### src/rtl/rf_write_arbiter.sv
// RegFile write-port arbiter: WB stage has absolute priority, MDU results are
// buffered in a small FIFO and drained into cycles where WB leaves the port idle.
module rf_write_arbiter #(
  parameter int DATA_W       = 16,
  parameter int ADDR_W       = 3,
  parameter int FIFO_DEPTH   = 2,
  parameter int STARVE_LIMIT = 4
) (
  input  logic                   clk,
  input  logic                   rst,
  input  logic                   wb_we,
  input  logic [ADDR_W-1:0]      wb_reg,
  input  logic [DATA_W-1:0]      wb_data,
  input  logic                   mdu_valid,
  output logic                   mdu_ready,
  input  logic [ADDR_W-1:0]      mdu_reg,
  input  logic [DATA_W-1:0]      mdu_data,
  output logic                   rf_we,
  output logic [ADDR_W-1:0]      rf_wreg,
  output logic [DATA_W-1:0]      rf_wdata,
  output logic [(1<<ADDR_W)-1:0] pend_mask,
  output logic                   pipe_stall
);

  localparam int NREG = 1 << ADDR_W;
  localparam int PW   = (FIFO_DEPTH > 1) ? $clog2(FIFO_DEPTH) : 1;
  localparam int CW   = $clog2(FIFO_DEPTH + 1);
  localparam int SW   = $clog2(STARVE_LIMIT + 1);

  logic [ADDR_W-1:0] r_reg  [FIFO_DEPTH];
  logic [DATA_W-1:0] r_data [FIFO_DEPTH];
  logic [FIFO_DEPTH-1:0] r_vld;
  logic [PW-1:0]     r_head;
  logic [PW-1:0]     r_tail;
  logic [CW-1:0]     r_count;
  logic [SW-1:0]     r_starve;
  logic              r_stall;

  logic              w_wb_act;
  logic              w_empty;
  logic              w_pop;
  logic              w_push;
  logic [SW-1:0]     w_starve_nxt;
  logic [NREG-1:0]   w_pend;

  function automatic logic [PW-1:0] f_ptr_inc(input logic [PW-1:0] p);
    if (p == PW'(FIFO_DEPTH - 1)) return '0;
    return p + PW'(1);
  endfunction

  assign w_wb_act  = wb_we && (wb_reg != '0);
  assign w_empty   = (r_count == '0);
  assign w_pop     = !w_wb_act && !w_empty;
  assign mdu_ready = (r_count < CW'(FIFO_DEPTH));
  // r0 results are accepted to unblock the MDU but never occupy a slot
  assign w_push    = mdu_valid && mdu_ready && (mdu_reg != '0);

  always_comb begin
    rf_we    = 1'b0;
    rf_wreg  = '0;
    rf_wdata = '0;
    if (w_wb_act) begin
      rf_we    = 1'b1;
      rf_wreg  = wb_reg;
      rf_wdata = wb_data;
    end else if (!w_empty) begin
      rf_we    = 1'b1;
      rf_wreg  = r_reg[r_head];
      rf_wdata = r_data[r_head];
    end
  end

  always_ff @(posedge clk) begin
    if (rst) begin
      r_head  <= '0;
      r_tail  <= '0;
      r_count <= '0;
      r_vld   <= '0;
    end else begin
      if (w_pop) begin
        r_head        <= f_ptr_inc(r_head);
        r_vld[r_head] <= 1'b0;
      end
      if (w_push) begin
        r_tail        <= f_ptr_inc(r_tail);
        r_vld[r_tail] <= 1'b1;
      end
      case ({w_push, w_pop})
        2'b10:   r_count <= r_count + CW'(1);
        2'b01:   r_count <= r_count - CW'(1);
        default: r_count <= r_count;
      endcase
    end
  end

  // Payload storage is qualified by r_vld/r_count, so it needs no reset
  always_ff @(posedge clk) begin
    if (w_push) begin
      r_reg[r_tail]  <= mdu_reg;
      r_data[r_tail] <= mdu_data;
    end
  end

  always_comb begin
    w_pend = '0;
    for (int i = 0; i < FIFO_DEPTH; i++) begin
      if (r_vld[i]) w_pend[r_reg[i]] = 1'b1;
    end
    w_pend[0] = 1'b0;
  end
  assign pend_mask = w_pend;

  always_comb begin
    w_starve_nxt = r_starve;
    if (w_empty || w_pop)
      w_starve_nxt = '0;
    else if (w_wb_act && (r_starve != SW'(STARVE_LIMIT)))
      w_starve_nxt = r_starve + SW'(1);
  end

  always_ff @(posedge clk) begin
    if (rst) begin
      r_starve <= '0;
      r_stall  <= 1'b0;
    end else begin
      r_starve <= w_starve_nxt;
      r_stall  <= (w_starve_nxt == SW'(STARVE_LIMIT));
    end
  end
  assign pipe_stall = r_stall;

endmodule
### config.mk
export PLATFORM = asap7
export DESIGN_NAME = rf_write_arbiter
export DESIGN_NICKNAME = d
export VERILOG_FILES = /design/src/rtl/rf_write_arbiter.sv
export SDC_FILE = /design/constraint.sdc
export NUM_CORES = 1
export LEC_CHECK = 0
export BUFFER_PORTS_ARGS = -buffer_cell BUFx2_ASAP7_75t_R
export CAP_MARGIN = 5
export CORE_ASPECT_RATIO = 1.2
export CORE_MARGIN = 0.5
export CORE_UTILIZATION = 40
export CORNER = BC
export CTS_CLUSTER_DIAMETER = 30
export DETAILED_ROUTE_END_ITERATION = 8
export PLACE_DENSITY = 0.66
export SLEW_MARGIN = 20
export SYNTH_ARGS = -nofsm -noshare
export SYNTH_HDL_FRONTEND = slang
export SYNTH_SLANG_ARGS = --single-unit
### constraint.sdc
# times in ps, capacitances in fF
create_clock -name clk -period 158 [get_ports clk]
set_clock_uncertainty 5 [all_clocks]
set_input_delay 15.8 -clock clk [delete_from_list [all_inputs] [get_ports clk]]
set_output_delay 15.8 -clock clk [all_outputs]
set_load 10 [all_outputs]
==> results.txt, run 1 <==
status = finished, violations left
failing checks = negative setup slack
I/O Pins = 72
Die Wd = 9.79 um
FF+latch area = 14.3 um2
Nets = 496
slowest CP cell = DFFHQNx2
Sw Ratio = 0.348
CTS sink cnt = 49
maximum vdd drop = 8.02 mV
Die Y = 11.5 um
Setup WS post-layout = -56.7 ps
CTS Root Cell = BUFx2
fillers = 492
Final Wtd Congestion = 0.554
crit-path max cell delay = 54 ps
Synth Net Count = 343
CP Cell Sequence = BUFx4f > NOR2x1 > AO21x1 > AND3x1 > AO21x2 > BUFx3
gr ovfl total = 0
utilization after layout = 0.627
Post-Place Cells = 458
CTS tree = built
fmax = 4660 MHz
Clock power frac = 0.129
max-cap violation count = 0
final hold vios = 0
Slew headroom = 0.872
Crit path max-delay family = flip-flops
row count = 38
Worst EP required = 137 ps
mapped cell area = 37.1 um2
Worst-path clk slew = 32 ps
IO buf count = 70
Fin Hold WS = 4.36 ps
Post-Synthesis Cells = 301
Post-route DRC = 0
unrepaired setup endpoints after global routing = true
part of the power in registers = 0.413
critical path startpoint category = register
syn_area_per_cell = 0.123 um2
WL/cell = 1.50 um
PD cells = 30400 nW/um2
Routed Wire Length = 798 um
drt pass-1 iters = 3
CP Class = register to primary output
# diodes = 0
M2 wire length = 300 um
htree depth = 2
die area = 113 um2
Starting Density = 0.413
Clk Latency, worst-skew pair = 42 ps
Worst Path Arrival = 194 ps
setup TNS = -2225 ps
pin count of the biggest net entering global routing = 16
logic gate share of total power = 0.458
Yosys reg bits = 49
final worst path period share = 1.36
Vias per Instance = 6.04
layout cell share with drive strength beyond 1 = 0.609
YS warnings = 1
routed wl M4 = 60 um
Crit Path Max Fanout = 8
register area share after synthesis = 0.385
endpoint class of the critical path = primary output
Detailed Place HPWL = 533 um
Area Overhead vs Synth = 51.8%
Hold Path Class = input pin to register
vias in the first global route = 3121
multi-input logic area = 21.5 um2
commonest non-fill, non-tap cell in the layout = BUFx2
1st-iter DRT viols = 71
GRT Total Usage = 0.0887
overall power = 0.00171 W
Routed Antenna Nets = 0
Least-Margin Pin Slew = 40.9 ps
Max Slew Vio Count = 0
Layout Cells excl Fill = 531
CP bufs+invs = 2
max reg flops = 32
M3 Routed Length = 411 um
P_int = 0.00112 W
Net Switching = 0.000595 W
Min Clock Period, post-route = 215 ps
first-pass GRT wire length = 1.33 mm
leak pwr = 38.7 nW
clock buffer depth = 2
most frequent cells in the layout = 92 x BUFx2, 46 x DFFHQNx1, 40 x BUFx6f, 34 x BUFx3, 29 x AO21x1
Vias = 3209
CTS buffer count = 5
final setup vio count = 72
Distinct cells, synth = 30
Core Box Area = 89.8 um2
[per-stage QoR]
step,setup slack [ps],cell area (um2)
after floorplan,-16.1,37.8
after global placement,-12.3,46.1
after detailed placement,-13.7,46.1
after CTS,-57.1,53.7
after global routing,-63.2,56.3
final,-56.7,56.3
[final timing paths]
path,startpoint,to,slack (ps),cells after the start
setup / recovery,register,rf_wdata[5],-57,6
hold / removal,mdu_data[13],r_data[0][13]$_DFFE_PP_,4,4
setup reg to reg,r_count[1]$_SDFFE_PP0P_,r_reg[1][1]$_DFFE_PP_,-29,7
hold reg to reg,r_head$_SDFFE_PP0P_,r_vld[1]$_SDFF_PP0_,42,2
[worst min-delay path: stages]
cell and delay, ps:
BUFx2 10, BUFx2 12, BUFx2 13, AO21x1 14
[cell families (layout without fill, tap and decap cells)]
kind of cell    Yosys count  in the layout  share of synthesized area
simple gates            106            106                      0.256
compound gates           95             95                      0.255
buf+inv                  47            201                     0.0893
other cells               1              1                    0.00118
flops                    49             49                      0.385
xor+xnor                  3              3                     0.0130
[layer usage]
layer,GRT usage,vias to the layer above,share of wire
M6,0,0,0
M3,0.187,169,0.52
M4,0.0227,42,0.075
M7,0,-,0
M2,0.196,1688,0.38
M5,0.0250,0,0.030
M1,-,1310,-
[Yosys cell counts]
cell / instances / share of area
DFFHQNx1: 49 / 0.39
AO21x1: 45 / 0.11
NOR2x1: 41 / 0.097
INVx1: 27 / 0.032
NAND2x1: 25 / 0.059
OA21x2: 25 / 0.069
AND3x1: 20 / 0.047
BUFx2: 10 / 0.020
AND2x2: 9 / 0.021
AO21x2: 9 / 0.025
AO32x1: 7 / 0.022
BUFx3: 5 / 0.012
AO33x2: 3 / 0.012
BUFx6f: 3 / 0.012
OAI21x1: 3 / 0.0094
AOI21x1: 2 / 0.0063
BUFx12f: 2 / 0.014
OR2x2: 2 / 0.0047
OR3x1: 2 / 0.0047
XNOR2x2: 2 / 0.0087
AND2x4: 1 / 0.0039
AND3x2: 1 / 0.0028
AND4x1: 1 / 0.0028
AND5x1: 1 / 0.0031
NOR3x1: 1 / 0.0043
OA31x2: 1 / 0.0059
OR3x2: 1 / 0.0028
OR4x1: 1 / 0.0028
TIELOx1: 1 / 0.0012
XOR2x2: 1 / 0.0043
[power groups by stage]
stage          Sequential [W]  Clock [W]  Combinational [W]
2_1_floorplan        0.000710          0           0.000507
3_3_place_gp         0.000709          0           0.000621
3_5_place_dp         0.000709          0           0.000623
4_1_cts              0.000695   0.000224           0.000737
5_1_grt              0.000713   0.000237           0.000811
6_report             0.000706   0.000221           0.000783
[repair_timing]
action                                  in CTS  in global routing
endpoints found under the setup margin      52                 72
cloned                                       4                  3
pin swaps                                   16                 13
setup buffers                               13                  6
gates resized for setup                     92                 37
endpoints found under the hold margin       41                  0
hold buffers                                41                  0
[layout make-up]
type / count / area share
inverters: 27 / 0.0212
well taps: 76 / 0.0394
multi-input cells: 204 / 0.382
clock buffers: 8 / 0.0111
flip-flops and latches: 49 / 0.255
tie cells: 1 / 0.000777
repair buffers: 166 / 0.291
No activity file was read; power rests on OpenSTA's default activity.
==> run 2, diff against run 1 <==
Settings changed: PLACE_DENSITY 0.66 to unset.
Clock period 158 ps to 270 ps, I/O delays scaled along.
==> run 2 against run 1 <==
  * The run now ends clean
  * Via count down 14%
  * Critical path depth unchanged
  * Sequential power decreased by 42%
  * Global-route usage fell by 1.4 points
  * Worst hold slack better by 0.65 ps
  * Power down 49%
  * Final cell count is 14% lower
  * Count of clock-buffer cells in the layout fell by 2
  * Wire length is 17% lower
  * Sequential share of layout area up 6.3 points
  * Die area is the same
  * Critical path type unchanged
  * Largest cell class unchanged
  * Largest power group is now sequential cells
  * Highest routed layer unchanged
==> results.txt, run 2 (synthesis results as in run 1) <==
fmax = 3910 MHz
CTS buffer count = 5 (unchanged)
FF+latch area = 14.3 um2 (about the same)
clock buffer depth = 2 (unchanged)
row count = 38 (unchanged)
Die Wd = 9.79 um (unchanged)
PD cells = 19400 nW/um2 (was 30400 nW/um2)
Worst Path Arrival = 224 ps (was 194 ps)
Post-Place Cells = 431 (was 458)
max-cap violation count = 0 (unchanged)
die area = 113 um2 (unchanged)
worst r2r src = r_count[1]$_SDFFE_PP0P_ (unchanged)
Detailed Place HPWL = 479 um (was 533 um)
final worst path period share = 0.947
htree depth = 2 (unchanged)
1st-iter DRT viols = 56 (was 71)
commonest non-fill, non-tap cell in the layout = BUFx2 (unchanged)
Final Wtd Congestion = 0.540 (was 0.554)
Setup WS post-layout = 14.2 ps (was -56.7 ps)
Slew headroom = 0.649 (was 0.872)
unrepaired setup endpoints after global routing = false (was true)
Starting Density = 0.413 (unchanged)
setup TNS = 0 ps (was -2225 ps)
final setup vio count = 0 (was 72)
max reg flops = 32 (unchanged)
layout cell share with drive strength beyond 1 = 0.411 (was 0.609)
Min Clock Period, post-route = 256 ps
gr ovfl total = 0 (unchanged)
status = finished clean (was finished, violations left)
WL/cell = 1.45 um (was 1.50 um)
CTS sink cnt = 49 (unchanged)
multi-input logic area = 19.5 um2 (was 21.5 um2)
Vias = 2756 (was 3209)
post-place setup slack = 54.3 ps (was -13.7 ps)
maximum vdd drop = 5.07 mV (was 8.02 mV)
pin count of the biggest net entering global routing = 39 (was 16)
critical path startpoint category = register (unchanged)
hold_sp = mdu_data[8] (was mdu_data[13])
Max Slew Vio Count = 0 (unchanged)
Routed Antenna Nets = 0 (unchanged)
CTS tree = built (unchanged)
Core Box Area = 89.8 um2 (unchanged)
most frequent cells in the layout = 96 x BUFx2, 49 x DFFHQNx1, 45 x AO21x1, 41 x NOR2x1, 27 x INVx1 (was 92 x BUFx2, 46 x DFFHQNx1, 40 x BUFx6f, 34 x BUFx3, 29 x AO21x1)
Routed Wire Length = 666 um (was 798 um)
Die Y = 11.5 um (unchanged)
first-pass GRT wire length = 1.11 mm (was 1.33 mm)
Post-route DRC = 0 (unchanged)
Clk Latency, worst-skew pair = 40 ps (was 42 ps)
Nets = 425 (was 496)
leak pwr = 26.1 nW (was 38.7 nW)
final hold vios = 0 (unchanged)
Worst-path clk slew = 30 ps (was 32 ps)
vias in the first global route = 2673 (was 3121)
# diodes = 0 (unchanged)
I/O Pins = 72 (unchanged)
Worst EP required = 238 ps (was 137 ps)
fillers = 507 (was 492)
Area Overhead vs Synth = 21.2% (was 51.8%)
drt pass-1 iters = 3 (unchanged)
Hold Path Class = input pin to register (unchanged)
CTS Root Cell = BUFx2 (unchanged)
Crit Path Max Fanout = 38 (was 8)
GRT Total Usage = 0.0744 (was 0.0887)
Vias per Instance = 6.02 (was 6.04)
Layout Cells excl Fill = 458 (was 531)
IO buf count = 70 (unchanged)
Least-Margin Pin Slew = 112 ps (was 40.9 ps)
CP Class = register to primary output (unchanged)
endpoint class of the critical path = primary output (unchanged)
==> run 2: changes by cell type in the layout (fill, tap and decap cells not counted), sizes merged <==
| cell | change |
|---|---|
| BUF | -73 |
==> run 2: final timing paths <==
check,endpoint,slack [ps],cells past startpoint
worst min-delay path,r_data[0][8]$_DFFE_PP_,5,3
worst min register to register,r_vld[1]$_SDFF_PP0_,40,2
worst max register to register,r_data[1][13]$_DFFE_PP_,55,5
worst max-delay path,rf_wdata[11],14,6
==> run 2: metrics by stage <==
| stage | hold WS, ps | total power, W | utilization | cell area, um2 |
|---|---|---|---|---|
| 4_1_cts | 4.07 | 0.000878 | 0.500 | 44.9 |
| 2_1_floorplan | 16.7 | 0.000703 | - | 37.1 |
| 3_5_place_dp | 31.3 | 0.000745 | 0.476 | 42.7 |
| 6_report | 5.00 | 0.000874 | 0.500 | 44.9 |
| 5_1_grt | 2.08 | 0.000902 | 0.500 | 44.9 |
| 3_3_place_gp | 31.1 | 0.000744 | 0.476 | 42.7 |
==> run 2: layout make-up <==
cell class                      instances  area share
Clock buffer                            6      0.0133
Timing Repair Buffer                   95       0.158
Sequential cell                        49       0.318
Multi-Input combinational cell        204       0.434
Tap cell                               76      0.0493
Tie cell                                1    0.000974
Inverter                               27      0.0263
==> run 2: where the power goes <==
part	total (W)	internal, W	switching (W)
sequential	0.000410	0.000359	0.0000506
combinational	0.000331	0.000157	0.000174
clock	0.000133	0.0000505	0.0000820
==> run 2: layer usage <==
layer,wire length [um],GRT usage,vias to the layer above
M7,0,0,-
M6,0,0,0
M5,20,0.0176,0
M4,38,0.0195,39
M3,329,0.157,126
M2,278,0.166,1425
M1,-,-,1166
==> run 2: repair_timing <==
item / 4_1_cts / 5_1_grt
hold endpoints to repair: 40 / 0
setup endpoints to repair: 0 / 9
hold buffers: 21 / 0
setup buffers: 0 / 0
resized for setup: 0 / 1
==> run 2: worst max-delay path, cell delays in order, from the launching register on <==
cell and delay, ps:
DFFHQNx1 40, BUFx3 40, NOR2x1 15, AO21x1 18
AND3x1 13, AO21x1 16, BUFx2 25
